### src/rtl/lmg_move_packer.sv
// lmg_move_packer: packs valid moves from LMG FIFO words contiguously into the move-list RAM.
//
// Purpose
//   On a start rising edge the packer pulses lmgReset-equivalent output lmg_reset, waits for the
//   LMG to report done, then pops FIFO words one at a time. Every slot of every word is scanned;
//   valid moves are written to BASE_ADDR+1 onwards. When a word with no valid slot is seen, the
//   move count is written to BASE_ADDR, a zero terminator follows the last move, and done rises.
//   Moves beyond MAX_MOVES are dropped and flagged with the sticky overflow output.
//
// Ports
//   clk        in   clock
//   reset      in   synchronous active-low reset; aborts any run immediately
//   start      in   level start; a rising edge while idle begins a run
//   lmg_reset  out  one-cycle pulse to the LMG when a run begins
//   lmg_done   in   LMG finished, FIFO holds results
//   lmg_rden   out  one-cycle FIFO pop
//   lmg_fifo   in   SLOTS x (invalid flag, MOVE_W-bit move); valid the cycle after lmg_rden
//   ram_wren   out  RAM write enable
//   ram_addr   out  RAM write address (meaningful only with ram_wren)
//   ram_data   out  RAM write data (meaningful only with ram_wren)
//   busy       out  run in progress (WAIT through TERM)
//   done       out  move list complete
//   move_count out  moves written in this run
//   overflow   out  valid moves were dropped because capacity was reached
module lmg_move_packer #(
    parameter int SLOTS      = 8,
    parameter int MOVE_W     = 18,
    parameter int DATA_WIDTH = 32,
    parameter int ADDR_WIDTH = 15,
    parameter int BASE_ADDR  = 16,
    parameter int MAX_MOVES  = 255,
    localparam int CW = $clog2(MAX_MOVES + 1),
    localparam int WW = SLOTS * (MOVE_W + 1)
) (
    input  logic                  clk,
    input  logic                  reset,
    input  logic                  start,
    output logic                  lmg_reset,
    input  logic                  lmg_done,
    output logic                  lmg_rden,
    input  logic [WW-1:0]         lmg_fifo,
    output logic                  ram_wren,
    output logic [ADDR_WIDTH-1:0] ram_addr,
    output logic [DATA_WIDTH-1:0] ram_data,
    output logic                  busy,
    output logic                  done,
    output logic [CW-1:0]         move_count,
    output logic                  overflow
);
    localparam int SW = (SLOTS > 1) ? $clog2(SLOTS) : 1;

    typedef enum logic [2:0] {IDLE, WAIT, POP, LATCH, SCAN, HDR, TERM, DONE} stateType;

    stateType        state, nextState;
    logic            startQ;
    logic            lmgResetQ;
    logic [WW-1:0]   wordQ;
    logic [SW-1:0]   slotIdx;
    logic [CW-1:0]   count;
    logic            ovf;
    logic            anyValid;
    logic            startEdge;
    logic [MOVE_W:0] curSlot;
    logic            slotValid;
    logic            full;
    logic            lastSlot;
    logic [ADDR_WIDTH-1:0] moveAddr;

    assign startEdge = start & ~startQ;
    assign curSlot   = wordQ[int'(slotIdx) * (MOVE_W + 1) +: MOVE_W + 1];
    assign slotValid = ~curSlot[MOVE_W];
    assign full      = count == CW'(MAX_MOVES);
    assign lastSlot  = slotIdx == SW'(SLOTS - 1);
    // Next free move slot; also where the terminator lands once scanning is over.
    assign moveAddr  = ADDR_WIDTH'(BASE_ADDR + 1) + ADDR_WIDTH'(count);

    always_ff @(posedge clk) begin
        // Edge history tracks start even in reset, so a start held through reset cannot
        // masquerade as a fresh rising edge afterwards.
        startQ <= start;
        if (!reset) begin
            state     <= IDLE;
            lmgResetQ <= 1'b0;
            wordQ     <= '0;
            slotIdx   <= '0;
            count     <= '0;
            ovf       <= 1'b0;
            anyValid  <= 1'b0;
        end else begin
            state     <= nextState;
            lmgResetQ <= (state == IDLE) && startEdge;
            if (state == IDLE && startEdge) begin
                count <= '0;
                ovf   <= 1'b0;
            end
            if (state == LATCH) begin
                wordQ    <= lmg_fifo;
                slotIdx  <= '0;
                anyValid <= 1'b0;
            end
            if (state == SCAN) begin
                slotIdx  <= lastSlot ? '0 : slotIdx + SW'(1);
                anyValid <= anyValid | slotValid;
                if (slotValid && !full)
                    count <= count + CW'(1);
                if (slotValid && full)
                    ovf <= 1'b1;
            end
        end
    end

    always_comb begin
        nextState = state;
        lmg_rden  = 1'b0;
        ram_wren  = 1'b0;
        ram_addr  = '0;
        ram_data  = '0;
        case (state)
            IDLE:  nextState = startEdge ? WAIT : IDLE;
            WAIT:  nextState = lmg_done ? POP : WAIT;
            POP: begin
                lmg_rden  = 1'b1;
                nextState = LATCH;
            end
            LATCH: nextState = SCAN;
            SCAN: begin
                ram_wren = slotValid & ~full;
                ram_addr = moveAddr;
                ram_data = DATA_WIDTH'(curSlot[MOVE_W-1:0]);
                // An all-invalid word marks the end of the LMG output.
                if (lastSlot)
                    nextState = (anyValid | slotValid) ? POP : HDR;
            end
            HDR: begin
                ram_wren  = 1'b1;
                ram_addr  = ADDR_WIDTH'(BASE_ADDR);
                ram_data  = DATA_WIDTH'(count);
                nextState = TERM;
            end
            TERM: begin
                ram_wren  = 1'b1;
                ram_addr  = moveAddr;
                nextState = DONE;
            end
            DONE:  nextState = start ? DONE : IDLE;
        endcase
    end

    assign lmg_reset  = lmgResetQ;
    assign busy       = (state != IDLE) && (state != DONE);
    assign done       = state == DONE;
    assign move_count = count;
    assign overflow   = ovf;
endmodule
### config.mk
export PLATFORM = ihp-sg13g2
export DESIGN_NAME = lmg_move_packer
export DESIGN_NICKNAME = d
export VERILOG_FILES = /design/src/rtl/lmg_move_packer.sv
export SDC_FILE = /design/constraint.sdc
export NUM_CORES = 1
export LEC_CHECK = 0
export BUFFER_PORTS_ARGS = -buffer_cell sg13g2_buf_4
export CORE_UTILIZATION = 50
export CTS_CLUSTER_SIZE = 5
export DETAILED_ROUTE_END_ITERATION = 16
export HOLD_SLACK_MARGIN = 0.06
export PLACE_DENSITY = 0.84
export SLEW_MARGIN = 10
export SYNTH_ARGS = -nofsm -noshare
export SYNTH_HDL_FRONTEND = slang
export SYNTH_SLANG_ARGS = --single-unit
### constraint.sdc
create_clock -name clk -period 1.38 [get_ports clk]
set_clock_uncertainty 0.2 [all_clocks]
set_input_delay 0.138 -clock clk [delete_from_list [all_inputs] [get_ports clk]]
set_output_delay 0.138 -clock clk [all_outputs]
set_load 0.1 [all_outputs]
After elaboration in Yosys (flattened, before gate mapping)
Index checks and enable logic that the tools add are counted.

storage, ports and cells
  register bits = 170
  input bits = 156
  output and inout port bits = 61
  logic and storage cells = 61

cells by class
  $add $sub $neg = 3
  multiply operators = 1
  eq/ne operators = 11
  shifts and indexed selects = 1
  mux-type cells = 21
  bitwise gates (word level) = 6
  reductions and logical operators = 10

operators by type and width
  cell                                                                    number
  152-bit by 9-bit variable part select with 19-bit output                1
  18-bit one-hot mux with 2 select lines                                  1
  8-bit 2-to-1 mux                                                        3
  3-bit one-hot mux with 8 select lines                                   1
  3-bit 2-to-1 mux                                                        6
  9-bit one-hot mux with 2 select lines                                   1
  3-bit equality test (second input constant)                             5
  5-bit by 8-bit adder with 9-bit output (first input constant)           1
  8-bit by 1-bit adder with 8-bit output (second input constant)          1
  8-bit equality test (second input constant)                             1
  3-bit by 5-bit multiplier with 8-bit output (second input constant)     1
  1-bit 2-to-1 mux                                                        7
  3-bit by 2-bit equality test with 1-bit output (second input constant)  2
  1-bit logical AND                                                       4
  2-bit OR reduction                                                      2
  3-bit by 1-bit adder with 3-bit output (second input constant)          1
  3-bit by 1-bit equality test with 1-bit output (second input constant)  1
  3-bit zero test                                                         1
  3-bit != test (second input constant)                                   1
  1-bit inverter                                                          3
  3-bit nonzero test                                                      1
  1-bit AND                                                               2
  2-bit 2-to-1 mux                                                        1
  2-bit != test (second input constant)                                   1
  4 further kinds                                                         4

Longest topological paths before layout
Gate-level depths: netlist of run 1.

  depth in word-level cells = 7
  depth in mapped cells = 8
  depth with buffers taken out = 5

Least setup slack after synthesis of run 1
Ideal clock, no wire load.

  kind = flip-flop to output port
  start = register count[2] (netlist: move_count[2])
  end = output ram_addr[8]
  arrival = 1.951 ns
  data required time = 1.042 ns
  slack = -0.909 ns
  stages on the path, launching flop included = 6
  buffers on the path = 1
  path through = dfrbpq_1 buf_2 nand4_1 nand2_1 inv_1 nor3_1

on the way
  cells in the longest elaborated chain, start to end = 2

RTL lines
  element                                 line  source
  start, declared                         59    logic [CW-1:0] count;
  start signal, assigned                  105   count <= count + CW'(1);
  5-bit by 8-bit adder with 9-bit output  75    assign moveAddr = ADDR_WIDTH'(BASE_ADDR + 1) + ADDR_WIDTH'(count);
  9-bit one-hot mux with 2 select lines   118   case (state)
  end, declared                           43    output logic [ADDR_WIDTH-1:0] ram_addr,

No other way between the ends.

Worst setup path in the final report of run 1
  start = register slotIdx[0]
  end = output ram_data[5]

on the way
  cells in the longest elaborated chain, start to end = 3

RTL lines
  element                                                   line  source
  start, declared                                           58    logic [SW-1:0] slotIdx;
  start signal, assigned                                    102   slotIdx <= lastSlot ? '0 : slotIdx + SW'(1);
  3-bit by 5-bit multiplier with 8-bit output               70    assign curSlot = wordQ[int'(slotIdx) * (MOVE_W + 1) +: MOVE_W + 1];
  152-bit by 9-bit variable part select with 19-bit output  70
  18-bit one-hot mux with 2 select lines                    118
  end, declared                                             44    output logic [DATA_WIDTH-1:0] ram_data,

No other way between the ends.

==> flow_summary_export.csv, run 1 <==
group,metric,value,unit
pwr,p_int,11.2,mW
pwr,p_leak,651,nW
routing,drt-metal2-wl,25.4,mm
global_route,grt_max_degree,17,
worst_setup_path,cp_common_cell,"buf_8",
layout,layout.cells.most_common,"buf_4",
layout,nNetsFinal,1613,
clocking,cts_max_level,5,
synthesis,synth_seq_cells,170,
routing,detailedRoute.firstIterationViolations,571,
placement,dp_hpwl,28.2,mm
placement,dp_slack,-83.2,ps
floorplan,row_count,47,
routing,drcViolationCount,0,
pwr,power.density,511,mW/mm²
sta,timing.final.ws_setup,-408,ps
floorplan,start_util,0.510,
status,status,"complete, but fails checks",
layout,num_antenna_cells,0,
hold_path,hold_class,"reg -> reg",
routing,dr.pass1.iters,5,
clocking,cts.sinks,170,
worst_setup_path,worstPathRequired,1040,ps
synthesis,syn_area,0.0163,mm²
status,violations,"fanout limit, setup timing",
floorplan,dieArea,0.0465,mm²
floorplan,core_area,0.0320,mm²
worst_setup_path,cp-start-kind,"flip-flop",
floorplan,nWellTaps,0,
global_route,grt_antenna_before_repair,0,
floorplan,die_w,216,µm
sta,rsz0062_at_grt,"true",
clocking,clk_latency,370,ps
synthesis,synth_area_per_cell,20.8,µm²
floorplan,die-height,216,µm
pwr,irDropWorstVdd,9.66,mV
floorplan,io_pins,217,
routing,metal3_length,17.3,mm
routing,viasPerCell,5.56,
routing,wl_per_cell,31.3,µm
layout,layout_common_cells,"buf_4, tiehi, mux2_1, dfrbpq_1, dlygate4sd3_1",
global_route,grt_pass1_wl,63.9,mm
routing,ant_nets,0,
worst_setup_path,end_kind,"primary output",
worst_setup_path,crit_family,"buffers and inverters",
placement,gp_congestion,0.527,
worst_setup_path,crit_chain,"buf_8 > buf_8 > mux4_1 > a21oi_2 > o21ai_1 > buf_8",
flow_run,cap_violations,0,
sta,max_freq,559,MHz
pwr,total_power,13.7,mW
clocking,cts_tree,"done",
worst_setup_path,cp.arrival,1450,ps
pwr,p_switching,2.46,mW
global_route,grt_use_total,0.124,
global_route,overflow,0,
clocking,clk_pin_slew,30,ps
worst_setup_path,slowest_stage,"mux4_1",
synthesis,synth_cells,784,
layout,area_growth_syn_to_layout,63.9,%
synthesis,yosysUniqueCellTypes,32,
clocking,cts.root.buffer_cell,"buf_8",
sta,maxSlewHeadroom,0.915,
pwr,combPwrFrac,0.113,
worst_setup_path,ff2ff_setup_slack,-390,ps
layout,num-fill-cells,930,
placement,port_buffers,196,
sta,setup_viol,43,
pwr,clock_power_share,0.383,
routing,num_vias,8148,
sta,layout_min_cycle_time,1790,ps
sta,tightest_slew,214,ps
worst_setup_path,critPathMaxStageDelay,240,ps
synthesis,yosysWarnings,1,
sta,slew_violations,0,
worst_setup_path,worstPathMaxFanout,6,
sta,period_share,1.30,
pwr,p_seq_frac,0.504,
routing,finalWirelength,45.9,mm
layout,drive_above_1_share,0.284,
sta,hold_viol_final,0,
synthesis,yosysSeqAreaShare,0.510,
routing,metal4WireLength,3.20,mm
worst_setup_path,critPathKind,"reg -> out",
clocking,cts-buffers-inserted,49,
clocking,clockBufferDepth,3,
global_route,grt_pass1_vias,8324,
pwr,power_switching_share,0.180,
worst_setup_path,path_buf_inv,3,
sta,fanout_violations,1,
registers in the layout, indices dropped and copies added (netlist names):
signal and cells:
move_count 8, anyValid 1, wordQ 152, overflow 1, startQ 1, slotIdx 3, lmg_reset 1, state 3
Yosys cell counts:
master / count / share of area
and3_1: 2 / 0.0016
o21ai_1: 26 / 0.014
mux4_1: 37 / 0.086
nand2_1: 26 / 0.012
tiehi: 1 / 0.00044
nor2_1: 21 / 0.0093
a21o_1: 1 / 0.00078
a21oi_1: 26 / 0.014
nand3_1: 4 / 0.0022
and2_1: 156 / 0.087
nor2_2: 2 / 0.0013
dfrbpq_1: 170 / 0.51
xor2_1: 1 / 0.00089
mux2_1: 157 / 0.17
nand3b_1: 3 / 0.0023
buf_1: 49 / 0.022
nor3_2: 2 / 0.0020
nor4_1: 3 / 0.0020
nand2b_1: 13 / 0.0072
tielo: 1 / 0.00044
buf_16: 1 / 0.0028
nor3_1: 7 / 0.0039
xnor2_1: 4 / 0.0036
buf_4: 3 / 0.0027
or2_1: 3 / 0.0017
a22oi_1: 4 / 0.0027
and4_1: 1 / 0.00089
a221oi_1: 2 / 0.0018
nand4_1: 3 / 0.0020
nor2b_1: 10 / 0.0056
buf_2: 30 / 0.017
inv_1: 15 / 0.0050
power by group through the flow:
stage	sequential, mW	clock, mW	combinational, mW
floorplan	6.92	0	0.694
global placement	6.94	0	1.06
detailed placement	6.94	0	1.07
CTS	6.89	5.14	1.42
global route	6.89	5.47	1.63
finish	6.89	5.23	1.55
cell families (layout without fill, tap and decap cells):
group,after synthesis,count (layout),share of synthesized area
flip-flops,170,170,0.510
multiplexers,194,194,0.261
buffers and inverters,98,592,0.0489
XOR/XNOR,5,5,0.00445
AO/OA/AOI/OAI,59,59,0.0341
other,2,190,0.000889
AND/OR/NAND/NOR,256,256,0.140
through the flow:
| stage | hold slack, ps | TNS [ps] | util | instances | cell area, µm² |
|---|---|---|---|---|---|
| 5_1_grt | 129 | -15100 | 0.836 | 1466 | 26700 |
| 2_1_floorplan | -29.8 | -5080 | - | 972 | 18000 |
| 4_1_cts | 102 | -10230 | 0.811 | 1437 | 25900 |
| 3_5_place_dp | 44.1 | -1270 | 0.661 | 1206 | 21100 |
| 3_3_place_gp | 43.1 | -658 | 0.661 | 1206 | 21100 |
| 6_report | 114 | -11390 | 0.836 | 1466 | 26700 |
routing by layer:
metal / global-route usage / vias up / part of all wire
Metal1: - / 4032 / -
Metal3: 0.170 / 346 / 0.38
Metal4: 0.0149 / 2 / 0.070
Metal2: 0.329 / 3768 / 0.55
Metal5: 0 / - / 0.00013
layout make-up:
class                   count  area, µm²  share of cell area
clock buffers              50       1510              0.0565
multi-input cells         514       7470               0.279
clock inverters            10       54.4             0.00204
repair buffers            517       7880               0.295
tie cells                 190       1380              0.0516
inverters                  15       92.5             0.00346
flip-flops and latches    170       8350               0.312
worst register-to-register path, delay by kind of cell (launching register included):
family | cells | stage delay [ps]
flip-flops | 1 | 240
AO/OA/AOI/OAI | 1 | 210
buffers and inverters | 3 | 290
AND/OR/NAND/NOR | 2 | 270
multiplexers | 2 | 390
what timing repair did:
item / 4_1_cts / 5_1_grt
hold buffers: 156 / 0
setup buffers: 16 / 32
hold endpoints to repair: 170 / 0
setup endpoints to repair: 41 / 75
pin swaps: 33 / 38
resized for setup: 89 / 76
path summary, 6_finish.rpt:
kind,from,endpoint,cells after the start
worst max-delay path,slotIdx[0],ram_data[5],6
worst min register to register,anyValid,anyValid,2
worst max register to register,slotIdx[0],move_count[6],8
worst min-delay path,anyValid,anyValid,2
Note: power is estimated with default switching activity, not from simulation.
==> inputs of run 2 (changes only) <==
--- a/config.mk
+++ b/config.mk
@@ -6,11 +6,13 @@
 export NUM_CORES = 1
 export LEC_CHECK = 0
 export BUFFER_PORTS_ARGS = -buffer_cell sg13g2_buf_4
-export CORE_UTILIZATION = 50
+export CELL_PAD_IN_SITES_DETAIL_PLACEMENT = 1
+export CELL_PAD_IN_SITES_GLOBAL_PLACEMENT = 1
+export CORE_UTILIZATION = 41
 export CTS_CLUSTER_SIZE = 5
 export DETAILED_ROUTE_END_ITERATION = 16
 export HOLD_SLACK_MARGIN = 0.06
-export PLACE_DENSITY = 0.84
+export PLACE_DENSITY = 0.85
 export SLEW_MARGIN = 10
 export SYNTH_ARGS = -nofsm -noshare
 export SYNTH_HDL_FRONTEND = slang
==> flow_summary_export.csv, run 2 (synthesized netlist as in run 1, its figures left out) <==
group,metric,value,unit
layout,layout_common_cells,"buf_4, tiehi, dfrbpq_1",
layout,nNetsFinal,1606,
clocking,cts.sinks,170,
worst_setup_path,reg2reg_depth,8,
global_route,grt_max_degree,17,
layout,area_growth_syn_to_layout,64.4,%
clocking,clk_pin_slew,30,ps
sta,fanout_violations,1,
status,status,"complete, but fails checks",
routing,detailedRoute.firstIterationViolations,473,
pwr,irDropWorstVdd,6.78,mV
layout,largest-register,"wordQ",
pwr,total_power,13.7,mW
placement,gp_congestion,0.523,
sta,slew_violations,0,
floorplan,start_util,0.417,
flow_run,cap_violations,0,
global_route,overflow,0,
sta,max_freq,531,MHz
worst_setup_path,end_kind,"primary output",
routing,wl_per_cell,34.9,µm
floorplan,nWellTaps,0,
sta,whs,112,ps
sta,maxSlewHeadroom,0.902,
sta,tightest_slew,246,ps
sta,rsz0062_at_grt,"true",
sta,fin_setup_tns,-12560,ps
global_route,grt_pass1_vias,8763,
worst_setup_path,ff2ff_setup_slack,-300,ps
routing,viasPerCell,5.56,
global_route,grt_pass1_wl,72.8,mm
worst_setup_path,critPathKind,"reg -> out",
routing,drcViolationCount,0,
pwr,power.density,510,mW/mm²
floorplan,die_w,235,µm
hold_path,hold_path_depth,2,
sta,period_share,1.36,
clocking,cts_max_level,5,
floorplan,dieArea,0.0550,mm²
layout,layout.cells.most_common,"buf_4",
layout,largest_reg_flops,152,
worst_setup_path,worstPathMaxFanout,7,
routing,num_vias,8112,
routing,ant_nets,0,
placement,port_buffers,196,
routing,finalWirelength,50.9,mm
global_route,grt_antenna_before_repair,0,
layout,drive_above_1_share,0.283,
pwr,p_leak,902,nW
routing,dr.pass1.iters,5,
floorplan,core_area,0.0392,mm²
worst_setup_path,cp.arrival,1540,ps
sta,setup_viol,44,
routing,metal3_length,19.0,mm
clocking,clk_latency,370,ps
clocking,cts.root.buffer_cell,"buf_8",
routing,drt-metal2-wl,30.4,mm
global_route,grt_use_total,0.119,
sta,layout_min_cycle_time,1880,ps
sta,timing.final.ws_setup,-503,ps
layout,num_antenna_cells,0,
layout,final_cells,1458,
hold_path,hold_class,"reg -> reg",
worst_setup_path,cp-start-kind,"flip-flop",
floorplan,die-height,235,µm
routing,metal4WireLength,1.59,mm
floorplan,row_count,52,
placement,dp_slack,-103,ps
clocking,cts_tree,"done",
placement,dp_hpwl,31.1,mm
placement,dp.cells,1203,
sta,hold_viol_final,0,
clocking,cts-buffers-inserted,49,
status,violations,"fanout limit, setup timing",
clocking,clockBufferDepth,3,
floorplan,io_pins,217,
worst_setup_path,worstPathRequired,1040,ps
-- run 2: stage by stage --
step / cell area [µm²] / utilization
floorplan: 18000 / -
global placement: 21500 / 0.548
detailed placement: 21500 / 0.548
CTS: 26200 / 0.670
global route: 26800 / 0.685
finish: 26800 / 0.685
-- run 2: layout make-up --
| class | instances | area [µm²] |
|---|---|---|
| clock buffers | 49 | 1500 |
| clock inverters | 10 | 54.4 |
| fillers | 2179 | 12300 |
| inverters | 15 | 90.7 |
| multi-input cells | 514 | 7470 |
| flip-flops and latches | 170 | 8350 |
| tie cells | 190 | 1380 |
| repair buffers | 510 | 7980 |
-- run 2: path summary, 6_finish.rpt --
check / startpoint / end
worst max register to register: slotIdx[0] / move_count[6]
worst min register to register: anyValid / anyValid
worst max-delay path: slotIdx[0] / ram_data[3]
worst min-delay path: anyValid / anyValid
-- run 2: power by group --
part / internal, mW / switching, mW / total (mW)
clock network: 3.46 / 1.75 / 5.21
registers: 6.83 / 0.0550 / 6.89
logic: 0.923 / 0.667 / 1.59
-- run 2: routing by layer --
| metal | up-vias | share of wire | GRT usage |
|---|---|---|---|
| Metal5 | - | 0.00018 | 0 |
| Metal4 | 4 | 0.031 | 0.00514 |
| Metal3 | 180 | 0.37 | 0.160 |
| Metal2 | 3900 | 0.60 | 0.330 |
| Metal1 | 4028 | - | - |
-- run 2: worst max-delay path, cell delays in order, from the launching register on --
cell and delay (ps):
dfrbpq_2 230, buf_16 100, buf_16 70, mux4_1 220
nor2b_2 130, a21oi_2 50, o21ai_1 200, buf_8 160
-- run 2: repair_timing --
action	in CTS	in global routing
setup endpoints to repair	48	111
gates resized for setup	76	70
hold endpoints to repair	170	0
gates cloned	0	0
hold buffers	156	0
pin swaps	22	20
setup buffers	19	28
==> inputs of run 3 (changes only) <==
--- a/config.mk
+++ b/config.mk
@@ -8,11 +8,11 @@
 export BUFFER_PORTS_ARGS = -buffer_cell sg13g2_buf_4
 export CELL_PAD_IN_SITES_DETAIL_PLACEMENT = 1
 export CELL_PAD_IN_SITES_GLOBAL_PLACEMENT = 1
-export CORE_UTILIZATION = 41
+export CORE_UTILIZATION = 45
 export CTS_CLUSTER_SIZE = 5
 export DETAILED_ROUTE_END_ITERATION = 16
 export HOLD_SLACK_MARGIN = 0.06
-export PLACE_DENSITY = 0.85
+export PLACE_DENSITY = 0.88
 export SLEW_MARGIN = 10
 export SYNTH_ARGS = -nofsm -noshare
 export SYNTH_HDL_FRONTEND = slang
==> constraint.sdc (replaced) <==
create_clock -name clk -period 2 [get_ports clk]
set_clock_uncertainty 0.2 [all_clocks]
set_input_delay 0.2 -clock clk [delete_from_list [all_inputs] [get_ports clk]]
set_output_delay 0.2 -clock clk [all_outputs]
set_load 0.1 [all_outputs]
==> flow_summary_export.csv, run 3 (synthesized netlist as in run 1, its figures left out) <==
group,metric,value,unit
placement,dp_slack,273,ps
routing,ant_nets,0,
pwr,power.density,373,mW/mm²
placement,port_buffers,196,
routing,viasPerCell,5.79,
worst_setup_path,critPathMaxStageDelay,240,ps
layout,nNetsFinal,1544,
worst_setup_path,reg2reg_depth,7,
clocking,cts-buffers-inserted,49,
sta,fanout_violations,1,
global_route,grt_pass1_vias,8478,
placement,dp_hpwl,29.8,mm
layout,drive_above_1_share,0.208,
global_route,overflow,0,
pwr,p_switching,1.69,mW
sta,tightest_slew,377,ps
clocking,cts.root.buffer_cell,"buf_8",
routing,wl_per_cell,35.4,µm
layout,largest-register,"wordQ",
clocking,clockBufferDepth,3,
clocking,clk_latency,380,ps
worst_setup_path,ff2ff_setup_slack,220,ps
sta,timing.final.ws_setup,57.9,ps
floorplan,dieArea,0.0508,mm²
worst_setup_path,cp.arrival,1540,ps
global_route,grt_antenna_before_repair,0,
floorplan,die-height,225,µm
worst_setup_path,worst-path-stages,7,
placement,gp_congestion,0.545,
layout,num_antenna_cells,0,
routing,num_vias,8089,
floorplan,core_area,0.0359,mm²
sta,slew_violations,0,
worst_setup_path,regToRegEndpoint,"move_count[0]",
sta,hold_viol_final,0,
floorplan,io_pins,217,
routing,finalWirelength,49.5,mm
worst_setup_path,rr_startpoint,"slotIdx[0]",
worst_setup_path,crit_chain,"buf_2 > buf_1 > buf_4 > nor2b_2 > a21oi_1 > o21ai_1 > buf_8",
pwr,p_int,7.64,mW
routing,detailedRoute.firstIterationViolations,527,
worst_setup_path,worstPathRequired,1600,ps
global_route,grt_pass1_wl,71.3,mm
clocking,cts_max_level,5,
worst_setup_path,slowest_stage,"dfrbpq_1",
worst_setup_path,end_kind,"primary output",
hold_path,hold_class,"in -> reg",
worst_setup_path,critPathKind,"reg -> out",
sta,fin_setup_tns,0,ps
routing,dr.pass1.iters,4,
hold_path,min_from,"start",
sta,rsz0062_at_grt,"true",
clocking,cts_tree,"done",
floorplan,row_count,50,
sta,setup_viol,0,
clocking,clk_pin_slew,30,ps
sta,maxSlewHeadroom,0.850,
sta,layout_min_cycle_time,1940,ps
floorplan,nWellTaps,0,
pwr,irDropWorstVdd,8.52,mV
worst_setup_path,worstPathMaxFanout,8,
floorplan,die_w,225,µm
worst_setup_path,path_buf_inv,4,
sta,period_share,0.971,
floorplan,start_util,0.454,
worst_setup_path,crit_family,"buffers and inverters",
pwr,p_seq_frac,0.509,
flow_run,cap_violations,0,
global_route,grt_max_degree,17,
hold_path,hold_path_depth,2,
hold_path,holdPathEnd,"startQ",
worst_setup_path,cp-start-kind,"flip-flop",
clocking,cts.sinks,170,
layout,largest_reg_flops,152,
routing,drcViolationCount,0,
pwr,power_switching_share,0.181,
worst_setup_path,startpoint,"slotIdx[2]",
layout,area_growth_syn_to_layout,53.3,%
pwr,combPwrFrac,0.105,
pwr,p_leak,773,nW
status,violations,"fanout limit",
sta,max_freq,515,MHz
layout,layout.cells.most_common,"buf_4",
pwr,clock_power_share,0.386,
status,status,"complete, but fails checks",
layout,layout_common_cells,"buf_4, tiehi, dfrbpq_1",
global_route,grt_use_total,0.127,
-- run 3: metrics by stage --
stage / area [µm²] / cells / hold slack [ps] / utilization / power (mW)
final: 25000 / 1396 / 116 / 0.696 / 9.34
after floorplan: 17700 / 972 / 32.2 / - / 5.24
after global placement: 20600 / 1173 / 106 / 0.573 / 5.50
after CTS: 24700 / 1390 / 85.9 / 0.688 / 9.23
after detailed placement: 20600 / 1173 / 106 / 0.573 / 5.51
after global routing: 25000 / 1396 / 78.1 / 0.696 / 9.56
-- run 3: power groups by stage --
stage	clock network [mW]	registers [mW]	logic, mW
after floorplan	0	4.78	0.465
after global placement	0	4.79	0.711
after detailed placement	0	4.79	0.719
after CTS	3.56	4.75	0.923
after global routing	3.78	4.75	1.03
final	3.61	4.75	0.978
-- run 3: timing repair --
item,CTS,global route
endpoints found under the hold margin,166,0
gates resized for setup,5,35
pin swaps,0,5
setup endpoints to repair,19,21
hold buffers,155,0
setup buffers,3,6
-- run 3: per-layer routing --
metal,routed length (µm),vias to the layer above,track usage
Metal4,2050,0,0.00577
Metal2,29700,3967,0.368
Metal1,-,3893,-
Metal3,17800,229,0.158
Metal5,0,-,0
-- run 3: area by class of cell --
class | instances | area [µm²]
clock buffers | 49 | 1500
clock inverters | 10 | 54.4
fillers | 2036 | 10900
inverters | 15 | 81.6
multi-input cells | 514 | 7260
flip-flops and latches | 170 | 8330
tie cells | 190 | 1380
repair buffers | 448 | 6400
-- run 3: worst register-to-register path: stages, from the launching register on --
cell and delay, ps:
dfrbpq_2 240, buf_8 120, mux2_1 180, mux4_1 240, buf_1 150, nor4_1 350
nand2_1 120, o21ai_1 50
-- run 3: how the worst max path moves through the flow --
stage	endpoint	slack, ps
2_1_floorplan	ram_data[10]	20
3_3_place_gp	ram_data[12]	290
3_5_place_dp	move_count[0]	270
4_1_cts	ram_data[1]	4
5_1_grt	ram_data[0]	-80
6_report	ram_data[0]	60
